This run uses the ASAP7 PDK with modified .lib files. The gates' delay, capacitance and power values were changed, so the results differ from those of the original ASAP7. The other PDK files (.lef, .gds, wire RC) are unchanged.

==> config.mk <==
export PLATFORM = asap7
export DESIGN_NAME = alu_cmd_master
export DESIGN_NICKNAME = d
export VERILOG_FILES = /design/src/rtl/alu_cmd_master.sv
export SDC_FILE = /design/constraint.sdc
export NUM_CORES = 1
export LEC_CHECK = 0
export BUFFER_PORTS_ARGS = -buffer_cell BUFx2_ASAP7_75t_R
export CORE_ASPECT_RATIO = 1.2
export CORE_UTILIZATION = 40
export CORNER = TC
export CTS_CLUSTER_SIZE = 20
export DETAILED_ROUTE_END_ITERATION = 16
export PLACE_DENSITY = 0.74
export SYNTH_ARGS = -nofsm -noshare
export SYNTH_HDL_FRONTEND = slang
export SYNTH_SLANG_ARGS = --single-unit
export TC_NLDM_LIB_FILES = /design/modified/asap7sc7p5t_AO_RVT_TT_nldm_211120.lib /design/modified/asap7sc7p5t_INVBUF_RVT_TT_nldm_220122.lib /design/modified/asap7sc7p5t_OA_RVT_TT_nldm_211120.lib /design/modified/asap7sc7p5t_SIMPLE_RVT_TT_nldm_211120.lib /design/modified/asap7sc7p5t_SEQ_RVT_TT_nldm_220123.lib
==> constraint.sdc <==
# times in ps, capacitances in fF
create_clock -name clk -period 310 [get_ports clk]
set_input_delay 93 -clock clk [delete_from_list [all_inputs] [get_ports clk]]
set_output_delay 93 -clock clk [all_outputs]
set_load 2 [all_outputs]
==> src/rtl/alu_cmd_master.sv <==
// Command-side master for the registered 4-bit ALU: one command in flight.
// Optional divide-by-zero flag output enabled by defining ALU_DIV0_FLAG_EN.
module alu_cmd_master #(
  parameter int ALU_LATENCY = 2
) (
  input  logic       clk,
  input  logic       rst_n,
  input  logic       cmd_valid,
  output logic       cmd_ready,
  input  logic [3:0] cmd_a,
  input  logic [3:0] cmd_b,
  input  logic [2:0] cmd_op,
  output logic [7:0] alu_ui,
  output logic [2:0] alu_sel,
  input  logic [7:0] alu_res,
  output logic       rsp_valid,
  input  logic       rsp_ready,
  output logic [7:0] rsp_data,
`ifdef ALU_DIV0_FLAG_EN
  output logic       rsp_err,
`endif
  output logic [2:0] rsp_op,
  output logic       busy
);

  typedef enum logic [1:0] {
    S_IDLE,
    S_WAIT,
    S_RESP
  } state_t;

  state_t      state_q;
  logic [3:0]  cnt_q;
  logic [7:0]  ui_q;
  logic [2:0]  sel_q;
  logic [7:0]  data_q;
  logic [2:0]  op_q;
  logic        vld_q;
  logic        err_q;

  // Counter runs L..0 so the result is sampled L+1 edges after
  // the operands are driven (ALU input reg + output reg + our capture).
  always_ff @(posedge clk) begin
    if (!rst_n) begin
      state_q <= S_IDLE;
      cnt_q   <= '0;
      ui_q    <= '0;
      sel_q   <= '0;
      data_q  <= '0;
      op_q    <= '0;
      vld_q   <= 1'b0;
      err_q   <= 1'b0;
    end else begin
      unique case (state_q)
        S_IDLE: begin
          if (cmd_valid) begin
            ui_q    <= {cmd_b, cmd_a};
            sel_q   <= cmd_op;
            op_q    <= cmd_op;
            cnt_q   <= 4'(ALU_LATENCY);
            state_q <= S_WAIT;
          end
        end
        S_WAIT: begin
          if (cnt_q == 4'd0) begin
            data_q  <= alu_res;
            err_q   <= (sel_q == 3'd7) && (ui_q[7:4] == 4'd0);
            vld_q   <= 1'b1;
            state_q <= S_RESP;
          end else begin
            cnt_q <= cnt_q - 4'd1;
          end
        end
        S_RESP: begin
          if (rsp_ready) begin
            vld_q   <= 1'b0;
            err_q   <= 1'b0;
            state_q <= S_IDLE;
          end
        end
        default: state_q <= S_IDLE;
      endcase
    end
  end

  assign cmd_ready = rst_n & (state_q == S_IDLE);
  assign busy      = (state_q != S_IDLE);
  assign alu_ui    = ui_q;
  assign alu_sel   = sel_q;
  assign rsp_valid = vld_q;
  assign rsp_data  = data_q;
  assign rsp_op    = op_q;
`ifdef ALU_DIV0_FLAG_EN
  assign rsp_err   = err_q;
`else
  logic unused_err;
  assign unused_err = err_q;
`endif

endmodule

==> asap7_excerpts/config.mk <==
# Excerpt of asap7/config.mk
# The design's config.mk overrides what is set with ?=.
export DONT_USE_CELLS          = *x1p*_ASAP7* *xp*_ASAP7*
export DONT_USE_CELLS          += SDF* ICG*
export IO_PLACER_H             ?= M4
export IO_PLACER_V             ?= M5
export MIN_ROUTING_LAYER       ?= M2
export MIN_CLK_ROUTING_LAYER   ?= M4
export MAX_ROUTING_LAYER       ?= M7
==> asap7_excerpts/tech.lef <==
# Excerpt of asap7/lef/asap7_tech_1x_201209.lef
LAYER M1
  TYPE ROUTING ;
  DIRECTION VERTICAL ;
  PITCH 0.036 ;
  WIDTH 0.018 ;
END M1
LAYER M2
  TYPE ROUTING ;
  DIRECTION HORIZONTAL ;
  WIDTH 0.018 ;
  PITCH 0.045 0.036 ;
END M2
LAYER M3
  TYPE ROUTING ;
  DIRECTION VERTICAL ;
  PITCH 0.036 ;
  WIDTH 0.018 ;
END M3
LAYER M4
  TYPE ROUTING ;
  DIRECTION HORIZONTAL ;
  PITCH 0.048 ;
  WIDTH 0.024 ;
END M4
LAYER M5
  TYPE ROUTING ;
  DIRECTION VERTICAL ;
  PITCH 0.048 ;
  WIDTH 0.024 ;
END M5
LAYER M6
  TYPE ROUTING ;
  DIRECTION HORIZONTAL ;
  PITCH 0.064 ;
  WIDTH 0.032 ;
END M6
LAYER M7
  TYPE ROUTING ;
  DIRECTION VERTICAL ;
  PITCH 0.064 ;
  WIDTH 0.032 ;
  TYPE ROUTING ;
  DIRECTION VERTICAL ;
END M7
# Excerpt of asap7/lef/asap7sc7p5t_28_R_1x_220121a.lef
SITE asap7sc7p5t
  CLASS CORE ;
  SIZE 0.054 BY 0.270 ;
END asap7sc7p5t
==> asap7_excerpts/setRC.tcl <==
# Excerpt of asap7/setRC.tcl
# kohm/um and fF/um, for estimates until the routed wires are extracted.
set_layer_rc -layer M2 -resistance 4.62311E-02 -capacitance 1.84542E-01
set_layer_rc -layer M3 -resistance 3.63251E-02 -capacitance 1.53955E-01
set_layer_rc -layer M4 -resistance 2.03083E-02 -capacitance 1.89434E-01
set_layer_rc -layer M5 -resistance 1.93005E-02 -capacitance 1.71593E-01
set_layer_rc -layer M6 -resistance 1.18619E-02 -capacitance 1.76146E-01
set_layer_rc -layer M7 -resistance 1.25311E-02 -capacitance 1.47030E-01
set_wire_rc -signal -resistance 3.23151E-02 -capacitance 1.73323E-01
set_wire_rc -clock -resistance 5.13971E-02 -capacitance 1.44549E-01
==> asap7_excerpts/modified/cells.lib <==
/* Modified .lib (not the original ASAP7 values) */
/* Excerpt of the modified library that the flow read. It holds, for a selection of cell families,
   the type with the most instances after synthesis of the first run. It also covers part of the
   worst setup path after synthesis of the first run. Delay tables are given for some arcs of that
   path, cut to the rows and columns near its slews and loads. The other tables are samples, cut to
   their first index points. Units and nominal conditions, the same in each file, are given once.
   Everything else is left out. */
/* /design/modified/asap7sc7p5t_AO_RVT_TT_nldm_211120.lib (modified) */
library (asap7sc7p5t_AO_RVT_TT_nldm_211120) {
  delay_model : table_lookup;
  capacitive_load_unit (1,ff);
  leakage_power_unit : "1pW";
  time_unit : "1ps";
  voltage_unit : "1V";
  nom_voltage : 0.7;
  lu_table_template (delay_template_7x7_x1) {
    variable_1 : input_net_transition;
    variable_2 : total_output_net_capacitance;
  }
  cell (AO221x1_ASAP7_75t_R) {
    area : 0.1458;
    leakage_power () {
      value : 71.9634;
    }
    pin (Y) {
      direction : output;
      function : "(A1 * A2) + (B1 * B2) + (C)";
      max_capacitance : 46.08;
      timing () {
        related_pin : "A1";
        timing_sense : positive_unate;
        timing_type : combinational;
        cell_rise (delay_template_7x7_x1) {
          index_1 ("5, 10, 20");
          index_2 ("0.72, 1.44");
          values ( \
            "20.9072, 24.0144", \
            "22.0837, 25.1881", \
            "24.7479, 27.8595" \
          );
        }
      }
    }
    pin (A1) {
      direction : input;
      capacitance : 0.330337;
    }
    pin (A2) {
      direction : input;
      capacitance : 0.306324;
    }
    pin (B1) {
      direction : input;
      capacitance : 0.362485;
    }
    pin (B2) {
      direction : input;
      capacitance : 0.339468;
    }
    pin (C) {
      direction : input;
      capacitance : 0.337161;
    }
  }
}
/* /design/modified/asap7sc7p5t_INVBUF_RVT_TT_nldm_220122.lib (modified) */
library (asap7sc7p5t_INVBUF_RVT_TT_nldm_211120) {
  lu_table_template (delay_template_7x7_x1) {
    variable_1 : input_net_transition;
    variable_2 : total_output_net_capacitance;
  }
  cell (BUFx2_ASAP7_75t_R) {
    area : 0.0729;
    leakage_power () {
      value : 94.1339;
    }
    pin (Y) {
      direction : output;
      function : "A";
      max_capacitance : 92.16;
      timing () {
        related_pin : "A";
        timing_sense : positive_unate;
        timing_type : combinational;
        cell_rise (delay_template_7x7_x1) {
          index_1 ("5, 10, 20");
          index_2 ("2.88, 5.76");
          values ( \
            "17.0106, 22.0294", \
            "18.4453, 23.5561", \
            "21.1775, 26.1741" \
          );
        }
      }
    }
    pin (A) {
      direction : input;
      capacitance : 0.523593;
    }
  }
  cell (INVx1_ASAP7_75t_R) {
    area : 0.04374;
    leakage_power () {
      value : 42.4618;
    }
    pin (Y) {
      direction : output;
      function : "!A";
      max_capacitance : 46.08;
      timing () {
        related_pin : "A";
        timing_sense : negative_unate;
        timing_type : combinational;
        cell_rise (delay_template_7x7_x1) {
          index_1 ("5, 10, 20");
          index_2 ("0.72, 1.44");
          values ( \
            "5.87108, 8.36506", \
            "7.39446, 9.87351", \
            "9.85422, 12.9783" \
          );
        }
      }
    }
    pin (A) {
      direction : input;
      capacitance : 0.495942;
    }
  }
}
/* /design/modified/asap7sc7p5t_OA_RVT_TT_nldm_211120.lib (modified) */
library (asap7sc7p5t_OA_RVT_TT_nldm_211120) {
  lu_table_template (delay_template_7x7_x1) {
    variable_1 : input_net_transition;
    variable_2 : total_output_net_capacitance;
  }
  power_lut_template (power_template_7x7_x1) {
    variable_1 : input_transition_time;
    variable_2 : total_output_net_capacitance;
  }
  cell (OA211x2_ASAP7_75t_R) {
    area : 0.11664;
    leakage_power () {
      value : 155.277;
    }
    pin (Y) {
      direction : output;
      function : "(A1 * B * C) + (A2 * B * C)";
      max_capacitance : 92.16;
      timing () {
        related_pin : "A1";
        timing_sense : positive_unate;
        timing_type : combinational;
        cell_rise (delay_template_7x7_x1) {
          index_1 ("5, 10, 20");
          index_2 ("1.44, 2.88");
          values ( \
            "23.1838, 26.8734", \
            "24.4255, 28.1197", \
            "27.1531, 30.834" \
          );
        }
      }
      internal_power () {
        related_pin : "C";
        when : "(!A1 * A2 * B)";
        rise_power (power_template_7x7_x1) {
          index_1 ("5, 10, 20");
          index_2 ("1.44, 2.88, 5.76");
          values ( \
            "0.12954, 0.133795, 0.139232", \
            "0.128183, 0.132534, 0.138344", \
            "0.127217, 0.131234, 0.136695" \
          );
        }
      }
    }
    pin (A1) {
      direction : input;
      capacitance : 0.483211;
    }
    pin (A2) {
      direction : input;
      capacitance : 0.511739;
    }
    pin (B) {
      direction : input;
      capacitance : 0.389874;
    }
    pin (C) {
      direction : input;
      capacitance : 0.400409;
    }
  }
}
/* /design/modified/asap7sc7p5t_SIMPLE_RVT_TT_nldm_211120.lib (modified) */
library (asap7sc7p5t_SIMPLE_RVT_TT_nldm_211120) {
  lu_table_template (delay_template_7x7_x1) {
    variable_1 : input_net_transition;
    variable_2 : total_output_net_capacitance;
  }
  power_lut_template (power_template_7x7_x1) {
    variable_1 : input_transition_time;
    variable_2 : total_output_net_capacitance;
  }
  cell (AND3x1_ASAP7_75t_R) {
    area : 0.08748;
    leakage_power () {
      value : 108.821;
    }
    pin (Y) {
      direction : output;
      function : "(A * B * C)";
      max_capacitance : 46.08;
      timing () {
        related_pin : "C";
        timing_sense : positive_unate;
        timing_type : combinational;
        cell_rise (delay_template_7x7_x1) {
          index_1 ("10, 20, 40");
          index_2 ("1.44, 2.88");
          values ( \
            "14.5739, 17.9337", \
            "15.4795, 18.8312", \
            "17.0361, 20.4381" \
          );
        }
      }
    }
    pin (A) {
      direction : input;
      capacitance : 0.560267;
    }
    pin (B) {
      direction : input;
      capacitance : 0.525364;
    }
    pin (C) {
      direction : input;
      capacitance : 0.524675;
    }
  }
  cell (NAND2x1_ASAP7_75t_R) {
    area : 0.08748;
    leakage_power () {
      value : 71.1637;
    }
    pin (Y) {
      direction : output;
      function : "(!A) + (!B)";
      max_capacitance : 46.08;
      timing () {
        related_pin : "A";
        timing_sense : negative_unate;
        timing_type : combinational;
        cell_rise (delay_template_7x7_x1) {
          index_1 ("5, 10");
          index_2 ("0.72, 1.44, 2.88");
          values ( \
            "6.95266, 8.93867, 12.8123", \
            "8.10197, 10.1532, 14.0139" \
          );
        }
      }
    }
    pin (A) {
      direction : input;
      capacitance : 0.871361;
    }
    pin (B) {
      direction : input;
      capacitance : 0.871491;
    }
  }
  cell (NOR3x1_ASAP7_75t_R) {
    area : 0.16038;
    leakage_power () {
      value : 56.2116;
    }
    pin (Y) {
      direction : output;
      function : "(!A * !B * !C)";
      max_capacitance : 46.08;
      timing () {
        related_pin : "A";
        timing_sense : negative_unate;
        timing_type : combinational;
        cell_rise (delay_template_7x7_x1) {
          index_1 ("5, 10");
          index_2 ("0.72, 1.44, 2.88");
          values ( \
            "4.85658, 6.44008, 9.51599", \
            "5.57035, 7.19777, 10.2508" \
          );
        }
      }
    }
    pin (A) {
      direction : input;
      capacitance : 1.05267;
    }
    pin (B) {
      direction : input;
      capacitance : 1.02257;
    }
    pin (C) {
      direction : input;
      capacitance : 0.98816;
    }
  }
  cell (OR3x1_ASAP7_75t_R) {
    area : 0.08748;
    leakage_power () {
      value : 60.2598;
    }
    pin (Y) {
      direction : output;
      function : "(A) + (B) + (C)";
      max_capacitance : 46.08;
      timing () {
        related_pin : "A";
        timing_sense : positive_unate;
        timing_type : combinational;
        cell_rise (delay_template_7x7_x1) {
          index_1 ("5, 10");
          index_2 ("0.72, 1.44");
          values ( \
            "7.71673, 9.4917", \
            "8.68863, 10.4602" \
          );
        }
      }
      internal_power () {
        related_pin : "C";
        rise_power (power_template_7x7_x1) {
          index_1 ("5, 10");
          index_2 ("0.72, 1.44");
          values ( \
            "0.12751, 0.132845", \
            "0.122809, 0.128044" \
          );
        }
      }
    }
    pin (A) {
      direction : input;
      capacitance : 0.502783;
    }
    pin (B) {
      direction : input;
      capacitance : 0.470103;
    }
    pin (C) {
      direction : input;
      capacitance : 0.470346;
    }
  }
}
/* /design/modified/asap7sc7p5t_SEQ_RVT_TT_nldm_220123.lib (modified) */
library (asap7sc7p5t_SEQ_RVT_TT_nldm_220123) {
  lu_table_template (delay_template_7x7) {
    variable_1 : input_net_transition;
    variable_2 : total_output_net_capacitance;
  }
  power_lut_template (passive_power_template_7x1) {
    variable_1 : input_transition_time;
  }
  cell (DFFHQNx1_ASAP7_75t_R) {
    area : 0.2916;
    leakage_power () {
      value : 165.411;
    }
    pin (QN) {
      direction : output;
      function : "IQN";
      max_capacitance : 46.08;
      timing () {
        related_pin : "CLK";
        timing_sense : non_unate;
        timing_type : rising_edge;
        cell_rise (delay_template_7x7) {
          index_1 ("5, 10");
          index_2 ("0.72, 1.44, 2.88");
          values ( \
            "24.3805, 26.9144, 31.0413", \
            "25.2779, 27.8146, 31.9425" \
          );
        }
      }
    }
    pin (CLK) {
      direction : input;
      capacitance : 0.394031;
      internal_power () {
        when : "(!D * !QN)";
        fall_power (passive_power_template_7x1) {
          index_1 ("5, 10, 20");
          values ( \
            "0.665651, 0.66167, 0.654827" \
          );
        }
      }
    }
    pin (D) {
      direction : input;
      capacitance : 0.463822;
    }
    ff (IQN,IQNN) {
      clocked_on : "CLK";
      next_state : "!D";
    }
  }
}
The following results are with the modified .lib, not the original.
== After elaboration in Yosys (flattened, before gate mapping) ==
Cells that the tools add are included.
Word-level totals
  input port bits: 23
  register bits: 26
Cells by class
  muxes and demuxes: 10
  bitwise operators: 1
  $add $sub $neg: 1
  reductions and logical operators: 10
  equality and inequality tests: 6
Operators with widths (count)
  3-bit AND reduction: 3
  4-bit 2-to-1 mux: 2
  2-bit inequality test, second input constant: 4
  4-bit case mux with 2 select lines: 1
  2-bit 2-to-1 mux: 3
  2-bit case mux with 3 select lines: 1
  2-bit nonzero test: 3
  4-bit zero test: 1
  2-bit AND reduction: 2
  4-bit by 1-bit subtractor with 4-bit output, second input constant: 1
  2-bit by 1-bit equality test with 1-bit output, second input constant: 1
  2-bit equality test, second input constant: 1
  2-bit zero test: 1
  1-bit 2-to-1 mux: 2
  1-bit case mux with 2 select lines: 1
  1-bit AND: 1

== Logic depth before layout (Yosys ltp) ==
Gate-level depths: netlist of the first run.
  depth after elaboration: 3
  depth in mapped cells: 6
  gate-level depth less buffers: 4

== Least setup slack after synthesis of the first run ==
OpenSTA, ideal clock, no wires.
  path kind: input to output
  from: input port rst_n
  to: output port cmd_ready
  stages on the path: 3
  arrival: 152.8 ps
  data required time: 217.0 ps
  path slack: 64.2 ps
  path through: BUFx2 BUFx2 AND3x1
On the way
  cells in the longest elaborated chain, start to end: 1
Ends and longest elaborated chain
  start: declaration: line 7  | input logic rst_n,
  1-bit AND: line 86  | assign cmd_ready = rst_n & (state_q == S_IDLE);
  end: declaration: line 9  | output logic cmd_ready,
No other way between the ends.

== Worst setup path after layout of the first run ==
  from: register state_q[1]
  to: output port busy
On the way
  cells in the longest elaborated chain, start to end: 1
Ends and longest elaborated chain
  start: declaration: line 32  | state_t state_q;
  start signal: assignment: line 45  | state_q <= S_IDLE;
  start signal: assignment: line 61  | state_q <= S_WAIT;
  start signal: assignment: line 69  | state_q <= S_RESP;
  2-bit nonzero test: line 87  | assign busy = (state_q != S_IDLE);
  end: declaration: line 23  | output logic busy
No other way between the ends.

== Cells and area after synthesis of the first run, for the excerpt's cell types ==
Cells by type
  INVx1: count 27, area 1.181 um^2
  DFFHQNx1: count 26, area 7.582 um^2
  OA211x2: count 20, area 2.333 um^2
  OR3x1: count 14, area 1.225 um^2
  BUFx2: count 10, area 0.729 um^2
  AND3x1: count 6, area 0.525 um^2
  NAND2x1: count 4, area 0.350 um^2
  NOR3x1: count 1, area 0.160 um^2
  AO221x1: count 1, area 0.146 um^2
  types not in the excerpt (10): count 25, area 2.464 um^2
  all cells: count 134, area 16.694 um^2

== Worst setup path after synthesis of the first run, arc by arc ==
OpenSTA, ideal clock, no wires.
Start of the path
  path kind: input to output
  input arrival: 93.0 ps
Arc by arc
  BUFx2: timing arc A->Y, transitions rise->rise, slew at the input 0.0 ps, output load 4.50 fF, arc delay 18.3 ps, output arrival 111.3 ps
  BUFx2: timing arc A->Y, transitions rise->rise, slew at the input 19.5 ps, output load 4.92 fF, arc delay 24.6 ps, output arrival 135.9 ps
  AND3x1: timing arc C->Y, transitions rise->rise, slew at the input 21.1 ps, output load 2.00 fF, arc delay 16.9 ps, output arrival 152.8 ps
End of the path
  arrival: 152.8 ps
  data required time: 217.0 ps
  path slack: 64.2 ps

The following results are with the modified .lib, not the original.
==> results.ini, run 1 <==
[outcome]
status = finished, final reports clean

[clock_network]
post-cts-setup-buffers = 0
insertion_delay_ps = 40
clk_pin_slew_worst_paths_ps = 31
cts_resized = 0
holdBufCountCts = 0
cts_buffers = 3
clockBufferDepth = 2
cts_sinks = 26
root_buffer = BUFx2
h-tree-depth = 1
cts_tree = done

[synth]
postSynthCellCount = 134
syn-cell-area_sq_um = 16.69
synth_largest_area_cell = DFFHQNx1
synth_top_area_share_pct = 45.41
async_flop_share_pct = 0
ys_top_cells_by_count = 27 x INVx1, 26 x DFFHQNx1, 20 x OA211x2
synth_top_cells_by_area = DFFHQNx1 45%, OA211x2 14%, OR3x1 7.3%
synthDistinctLibCells = 19
ys_seq_area_share_pct = 45.41
synth_top_flop_cell = DFFHQNx1
syn_nets = 157
yosysMostFrequentCell = INVx1
yosys_warnings = 1
synth.avg_cell_area_sq_um = 0.1246
yosys_register_bits = 26

[placed_design]
gp_congestion = 0.4837
dp_hpwl_microns = 260
placed_area_sq_um = 20.70
dp.cells = 220
dp_worst_setup_slack_ps = 83.03
port_buffers = 47

[power_and_ir_drop]
intPower_mw = 0.1763
clock_power_share_pct = 16.2
comb_power_share_pct = 26.2
vdd_ir_drop_max_uv = 5228
seq_power_share_pct = 57.7
switching_share_pct = 25.75
p_per_area_nw_per_um2 = 11310
leakage_nw = 14.06
p_total_mw = 0.2374
switching_power_mw = 0.06115

[detailed_routing]
wl_microns = 333
final_antenna_net_count = 0
wire_per_inst_microns = 1.487
routed_via_density = 5.862
firstDrtPassIters = 2
drcViolationCount = 0
vias = 1313
first_iter_violations = 17

[timing]
fmax_ghz = 4.219
finalMaxSlewViolations = 0
post-route-min-period_ps = 237.0
setup_viol = 0
fin_skew_ps = 3.921
hold_ws_ps = 32.93
rsz0062_at_grt = no
setup_tns_ps = 0
setup_slack_ps = 72.99
max-slew-margin-rel_pct = 82.10
tightest_slew_ps = 57.27
finalHoldViolCount = 0
finalCritPeriodShare_pct = 76.45

[die]
die_h_microns = 9.076
die-area_sq_um = 71.67
io_pins = 48
initial_core_util_pct = 42.41
rows = 25
chipWidth_microns = 7.897
coreArea_sq_um = 39.37

[global_route]
gr-usage-all-layers_pct = 5.911
grt_pass1_vias = 1265
grt_pass1_wl_microns = 534
grt-ovfl-total = 0
grt_max_degree = 29

[worst_setup_path]
start_kind = register
required_ps = 217
crit_type = reg2out
end_kind = output port
crit_fanout = 13
cp.arrival_ps = 144

[cells_and_area]
fin_area_sq_um = 21.00
final_core_util_pct = 53.33
nFillCells = 212
nNetsFinal = 198
drive_gt1_share_pct = 51.72
syn_to_final_growth_pct = 25.76
num_antenna_cells = 0
fin_cells = 224

[job]
max-cap-violations = 0

[hold_path]
hp-class = reg2reg

[kinds of logic (layout without fill, tap and decap cells)]
group           count (synthesis)  after routing  synth area share [%]
compound gates                 26             26                 18.17
buf+inv                        40             80                 13.36
flops                          26             26                 45.41
simple gates                   42             42                 23.06
[cells in the final DEF, fill, tap and decap left out, drive strengths merged, types with 4 or more instances in the layout]
cell	netlist	routed
OR2	9	9
INV	28	29
NAND2	4	4
DFFHQN	26	26
OA21	4	4
BUF	12	51
OR3	14	14
OA211	20	20
AND3	6	6
[flip-flops by register name, summed over array words and instances (netlist names)]
| register | cells |
|---|---|
| alu_ui | 8 |
| rsp_data | 8 |
| cnt_q | 4 |
| rsp_op | 3 |
| state_q | 2 |
| rsp_valid | 1 |
[cell type report]
cell class	count	area, sq um	area share, %
clock inverters	1	0.07290	0.3472
clock buffers	3	0.2187	1.042
inverters	28	1.268	6.042
repair buffers	48	3.514	16.74
multi-input cells	68	6.882	32.78
well taps	50	1.458	6.944
flip-flops and latches	26	7.582	36.11
[critical path, stage by stage (launching register included)]
cell and delay (ps):
DFFHQNx1 43, NAND2x1 32, BUFx2 27
[worst paths after layout]
check / start / to / slack (ps) / cells past startpoint
worst max-delay path: state_q[1] / busy / 73 / 2
worst min-delay path: cnt_q[3] / cnt_q[3] / 33 / 2
worst max register to register: state_q[1] / rsp_data[5] / 172 / 4
worst min register to register: cnt_q[3] / cnt_q[3] / 33 / 2
[per-layer routing]
metal	vias up	global-route usage (%)	wire [microns]
M7	-	0	0
M6	0	0	0
M1	523	-	-
M5	0	2.451	26
M4	32	2.524	37
M3	87	12.18	154
M2	671	11.62	113
[power by group through the flow]
| stage | Sequential, mW | Clock (mW) | Combinational (mW) |
|---|---|---|---|
| 5_1_grt | 0.137 | 0.0413 | 0.0655 |
| 3_3_place_gp | 0.142 | 0 | 0.0613 |
| 4_1_cts | 0.137 | 0.0393 | 0.0627 |
| 3_5_place_dp | 0.142 | 0 | 0.0624 |
| 6_report | 0.137 | 0.0385 | 0.0621 |
| 2_1_floorplan | 0.141 | 0 | 0.0468 |
(Power assumes the default switching activity.)
==> inputs of run 2 (changes only) <==
==> constraint.sdc (replaced) <==
# times in ps, capacitances in fF
create_clock -name clk -period 229 [get_ports clk]
set_input_delay 68.7 -clock clk [delete_from_list [all_inputs] [get_ports clk]]
set_output_delay 68.7 -clock clk [all_outputs]
set_load 2 [all_outputs]
The following results are with the modified .lib, not the original.
==> run 2 against run 1 <==
Clock skew is 0.28 ps lower. Utilization increased by 0.26 points. Worst hold slack better by 0.41 ps. Critical path depth stayed put. Flip-flop and latch count stayed put. Register-to-register slack lost 80 ps. Clock-buffer cell count up 1. Combinational power grew 36%.
==> results.ini, run 2 (synthesis gave the netlist of run 1 again) <==
[outcome]
status = finished, final reports clean

[timing]
setup_tns_ps = 0  ; unchanged
finalCritPeriodShare_pct = 92.16
setup_slack_ps = 17.95  ; -55.04 ps
tightest_slew_ps = 55.44  ; -1.826 ps
fin_skew_ps = 3.644  ; -0.2774 ps
finalHoldViolCount = 0  ; unchanged
hold_ws_ps = 33.34  ; +0.4069 ps
max-slew-margin-rel_pct = 82.67  ; +0.57 points
post-route-min-period_ps = 211.0
setup_viol = 0  ; unchanged
rsz0062_at_grt = no
fmax_ghz = 4.738
finalMaxSlewViolations = 0  ; unchanged

[detailed_routing]
wl_m3_microns = 157  ; +1.9%
final_antenna_net_count = 0  ; unchanged
drcViolationCount = 0  ; unchanged
routed_via_density = 5.750  ; -1.9%
dr_wl_m4_microns = 36  ; -2.7%
first_iter_violations = 37  ; +20
firstDrtPassIters = 2  ; unchanged
wl_microns = 335  ; +0.60%
wl_m2_microns = 119  ; +5.3%
wire_per_inst_microns = 1.496  ; +0.60%
vias = 1288  ; -1.9%

[die]
rows = 25  ; unchanged
die-area_sq_um = 71.67  ; unchanged
io_pins = 48  ; unchanged
initial_core_util_pct = 42.41  ; unchanged
coreArea_sq_um = 39.37  ; unchanged
chipWidth_microns = 7.897  ; unchanged
die_h_microns = 9.076  ; unchanged

[power_and_ir_drop]
comb_power_share_pct = 25.2  ; -1.0 points
switching_power_mw = 0.08195  ; +34%
leakage_nw = 14.16  ; +0.72%
p_per_area_nw_per_um2 = 15840  ; +40%
seq_power_share_pct = 55.5  ; -2.2 points
clock_power_share_pct = 19.3  ; +3.1 points
switching_share_pct = 24.52  ; -1.2 points
vdd_ir_drop_max_uv = 7757  ; +48%
intPower_mw = 0.2523  ; +43%
p_total_mw = 0.3342  ; +41%

[worst_setup_path]
worstPathCellList = NAND2x1 -> BUFx2
end_kind = output port
required_ps = 160  ; -57 ps
cp.arrival_ps = 142  ; -2 ps
cpPeakStageDelay_ps = 43  ; about the same
critPathSlowestCell = DFFHQNx1
crit_type = reg2out
crit_fanout = 13  ; unchanged
start_kind = register

[clock_network]
root_buffer = BUFx2
insertion_delay_ps = 39  ; about the same
h-tree-depth = 1  ; unchanged
cts_buffers = 3  ; unchanged
clk_pin_slew_worst_paths_ps = 32  ; about the same
holdBufCountCts = 0  ; unchanged
post-cts-setup-buffers = 0  ; unchanged
clockBufferDepth = 2  ; unchanged
cts_tree = done
cts_sinks = 26  ; unchanged
cts_resized = 0  ; unchanged

[placed_design]
dp.cells = 220  ; unchanged
port_buffers = 47  ; unchanged
placed_area_sq_um = 20.70  ; unchanged
dp_worst_setup_slack_ps = 50.62  ; -32.41 ps
gp_congestion = 0.4867  ; +0.62%
dp_hpwl_microns = 260.9  ; +0.35%

[cells_and_area]
drive_gt1_share_pct = 51.72  ; unchanged
num_antenna_cells = 0  ; unchanged
final_cell_mix = 50 x BUFx2, 27 x INVx1, 26 x DFFHQNx1
nFillCells = 214  ; +0.94%
final_core_util_pct = 53.59  ; +0.26 points
layout_commonest_cell = BUFx2
fin_area_sq_um = 21.10  ; +0.49%
syn_to_final_growth_pct = 26.38
nNetsFinal = 198  ; unchanged
fin_cells = 224  ; unchanged

[hold_path]
hp-class = reg2reg

[job]
max-cap-violations = 0  ; unchanged

[global_route]
grt_pass1_vias = 1254  ; -0.87%
gr-usage-all-layers_pct = 5.869  ; -0.042 points
grt_pass1_wl_microns = 534  ; unchanged
grt_max_degree = 29  ; unchanged
grt-ovfl-total = 0  ; unchanged

[run 2: power by group through the flow]
stage	Combinational, mW	Clock (mW)	Sequential (mW)
6_report	0.0842	0.0646	0.185
3_5_place_dp	0.0844	0	0.192
4_1_cts	0.0847	0.0652	0.185
3_3_place_gp	0.0828	0	0.192
5_1_grt	0.0884	0.0679	0.186
2_1_floorplan	0.0634	0	0.191
[run 2: area by class of cell]
type                       instances  area (sq um)  share of cell area, %
clock buffer                       4        0.3937                  1.866
multi-input combinational         68         6.882                  32.62
sequential                        26         7.582                  35.94
timing repair buffer              48         3.514                  16.66
inverter                          28         1.268                  6.012
tap                               50         1.458                  6.911
[run 2: worst paths after layout]
check,cells past startpoint,slack (ps),end,from
setup / recovery,2,18,busy,state_q[1]
hold / removal,2,33,cnt_q[3],cnt_q[3]
setup reg to reg,4,93,rsp_data[5],state_q[1]
hold reg to reg,2,33,cnt_q[3],cnt_q[3]
[run 2: layer usage]
layer  vias to the layer above  share of wire, %  GRT usage, %
M7                           -                 0             0
M6                           0                 0             0
M5                           0               6.6         2.512
M4                          31                11         2.043
M3                          94                47         11.59
M2                         640                36         12.49
M1                         523                 -             -
[run 2: critical path: cells and delay by family (launching register included)]
| kind | cells | cell delay (ps) |
|---|---|---|
| flops | 1 | 43 |
| simple gates | 1 | 32 |
| buf+inv | 1 | 26 |
==> inputs of run 3 (changes only) <==
--- a/config.mk
+++ b/config.mk
@@ -6,12 +6,14 @@
 export NUM_CORES = 1
 export LEC_CHECK = 0
 export BUFFER_PORTS_ARGS = -buffer_cell BUFx2_ASAP7_75t_R
+export CAP_MARGIN = 20
 export CORE_ASPECT_RATIO = 1.2
 export CORE_UTILIZATION = 40
 export CORNER = TC
 export CTS_CLUSTER_SIZE = 20
 export DETAILED_ROUTE_END_ITERATION = 16
-export PLACE_DENSITY = 0.74
+export HOLD_SLACK_MARGIN = 15.0
+export PLACE_DENSITY = 0.77
 export SYNTH_ARGS = -nofsm -noshare
 export SYNTH_HDL_FRONTEND = slang
 export SYNTH_SLANG_ARGS = --single-unit
==> constraint.sdc (replaced) <==
# times in ps, capacitances in fF
create_clock -name clk -period 190 [get_ports clk]
set_input_delay 57 -clock clk [delete_from_list [all_inputs] [get_ports clk]]
set_output_delay 57 -clock clk [all_outputs]
set_load 2 [all_outputs]
The following results are with the modified .lib, not the original.
==> run 3 against run 2 <==
Clock-buffer cell count did not move. Worst hold slack worse by 0.25 ps. Global-route usage is essentially flat. Register-to-register slack got worse by 39 ps. Die area stayed put. Via count increased by 0.23%. Critical endpoint unchanged. Largest power group unchanged. Highest routed layer unchanged.
==> results.ini, run 3 (synthesis gave the netlist of run 1 again) <==
[clock_network]
holdBufCountCts = 0  ; unchanged
h-tree-depth = 1  ; unchanged
insertion_delay_ps = 39  ; about the same
clockBufferDepth = 2  ; unchanged
cts_tree = done
cts_sinks = 26  ; unchanged
clk_pin_slew_worst_paths_ps = 30  ; -2 ps
root_buffer = BUFx2
post-cts-setup-buffers = 0  ; unchanged
cts_buffers = 3  ; unchanged
cts_resized = 0  ; unchanged

[detailed_routing]
wl_m3_microns = 150  ; -4.5%
firstDrtPassIters = 3  ; +1
wl_microns = 326  ; -2.7%
highest_layer = M5
vias = 1291  ; +0.23%
routed_via_density = 5.738  ; -0.21%
dr_wl_m4_microns = 41  ; +14%
drcViolationCount = 0  ; unchanged
final_antenna_net_count = 0  ; unchanged
first_iter_violations = 13  ; -65%
wire_per_inst_microns = 1.449  ; -3.1%
wl_m2_microns = 113  ; -5.0%

[worst_setup_path]
crit_type = reg2out
crit_fanout = 8  ; -5
r2r_cells = 4  ; unchanged
required_ps = 133  ; -27 ps
end_kind = output port
cp.arrival_ps = 118  ; -24 ps
start_kind = register

[timing]
max-slew-margin-rel_pct = 82.04  ; -0.63 points
finalCritPeriodShare_pct = 92.31
setup_tns_ps = 0  ; unchanged
tightest_slew_ps = 57.47  ; +2.025 ps
finalHoldViolCount = 0  ; unchanged
finalMaxSlewViolations = 0  ; unchanged
rsz0062_at_grt = no
setup_viol = 0  ; unchanged
fin_skew_ps = 3.257  ; -0.3870 ps
post-route-min-period_ps = 175.4
fmax_ghz = 5.702

[global_route]
grt_pass1_wl_microns = 540  ; +1.1%
grt-ovfl-total = 0  ; unchanged
gr-usage-all-layers_pct = 5.898  ; +0.029 points
grt_max_degree = 29  ; unchanged
grt_pass1_vias = 1306  ; +4.1%

[cells_and_area]
layout_commonest_cell = BUFx2
final_cell_mix = 50 x BUFx2, 27 x INVx1, 26 x DFFHQNx1
syn_to_final_growth_pct = 26.90
fin_area_sq_um = 21.18  ; +0.41%
drive_gt1_share_pct = 52.00  ; +0.28 points
num_antenna_cells = 0  ; unchanged
fin_cells = 225  ; +0.45%
nNetsFinal = 199  ; +0.51%

[placed_design]
gp_congestion = 0.4813  ; -1.1%
dp_hpwl_microns = 254.9  ; -2.3%
placed_area_sq_um = 20.79  ; +0.42%
dp.cells = 221  ; +0.45%
port_buffers = 47  ; unchanged

[power_and_ir_drop]
leakage_nw = 14.24  ; +0.60%
vdd_ir_drop_max_uv = 8613  ; +11%
p_per_area_nw_per_um2 = 19030  ; +20%
p_total_mw = 0.4031  ; +21%

[die]
coreArea_sq_um = 39.37  ; unchanged
rows = 25  ; unchanged
die_h_microns = 9.076  ; unchanged
io_pins = 48  ; unchanged
initial_core_util_pct = 42.41  ; unchanged
chipWidth_microns = 7.897  ; unchanged
die-area_sq_um = 71.67  ; unchanged

[job]
max-cap-violations = 0  ; unchanged

[outcome]
status = finished, final reports clean

[hold_path]
hp-class = reg2reg
hold_path_depth = 2  ; unchanged

run 3: changes by cell type in the layout (fill, tap and decap cells not counted), sizes merged:
cell / previous run / this run
BUF: 52 / 53
run 3: power by group:
| group | leakage [nW] | internal, mW | total [mW] | switching (mW) |
|---|---|---|---|---|
| Clock | 0.306 | 0.0360 | 0.0765 | 0.0405 |
| Sequential | 4.20 | 0.216 | 0.224 | 0.00780 |
| Combinational | 9.74 | 0.0536 | 0.103 | 0.0494 |
run 3: final timing paths:
check | slack (ps) | endpoint | start
hold / removal | 33 | cnt_q[3] | cnt_q[3]
setup reg to reg | 54 | rsp_data[4] | state_q[1]
hold reg to reg | 33 | cnt_q[3] | cnt_q[3]
setup / recovery | 15 | busy | state_q[1]
run 3: critical path: stages, from the launching register on:
cell,delay [ps]
DFFHQNx1,43
NAND2x1,16
BUFx2,19
run 3: cell type report:
class / count / area [sq um]
inverters: 28 / 1.268
clock buffers: 4 / 0.3937
flip-flops and latches: 26 / 7.582
multi-input cells: 68 / 6.882
fillers: 210 / 18.18
well taps: 50 / 1.458
repair buffers: 49 / 3.601
run 3: routing by layer:
metal  vias to the layer above  track usage, %
M6                           0               0
M4                          29           2.464
M3                          98           11.82
M1                         525               -
M7                           -               0
M5                           0           2.757
M2                         639           11.76
run 3: through the flow:
| stage | hold WS [ps] | setup WS, ps | utilization, % |
|---|---|---|---|
| after global placement | 32.59 | 34.97 | 52.81 |
| after floorplan | 31.23 | 16.19 | - |
| after detailed placement | 32.92 | 32.65 | 52.81 |
| final | 33.09 | 14.61 | 53.81 |
| after CTS | 32.71 | 13.42 | 53.81 |
| after global routing | 34.22 | 8.386 | 53.81 |
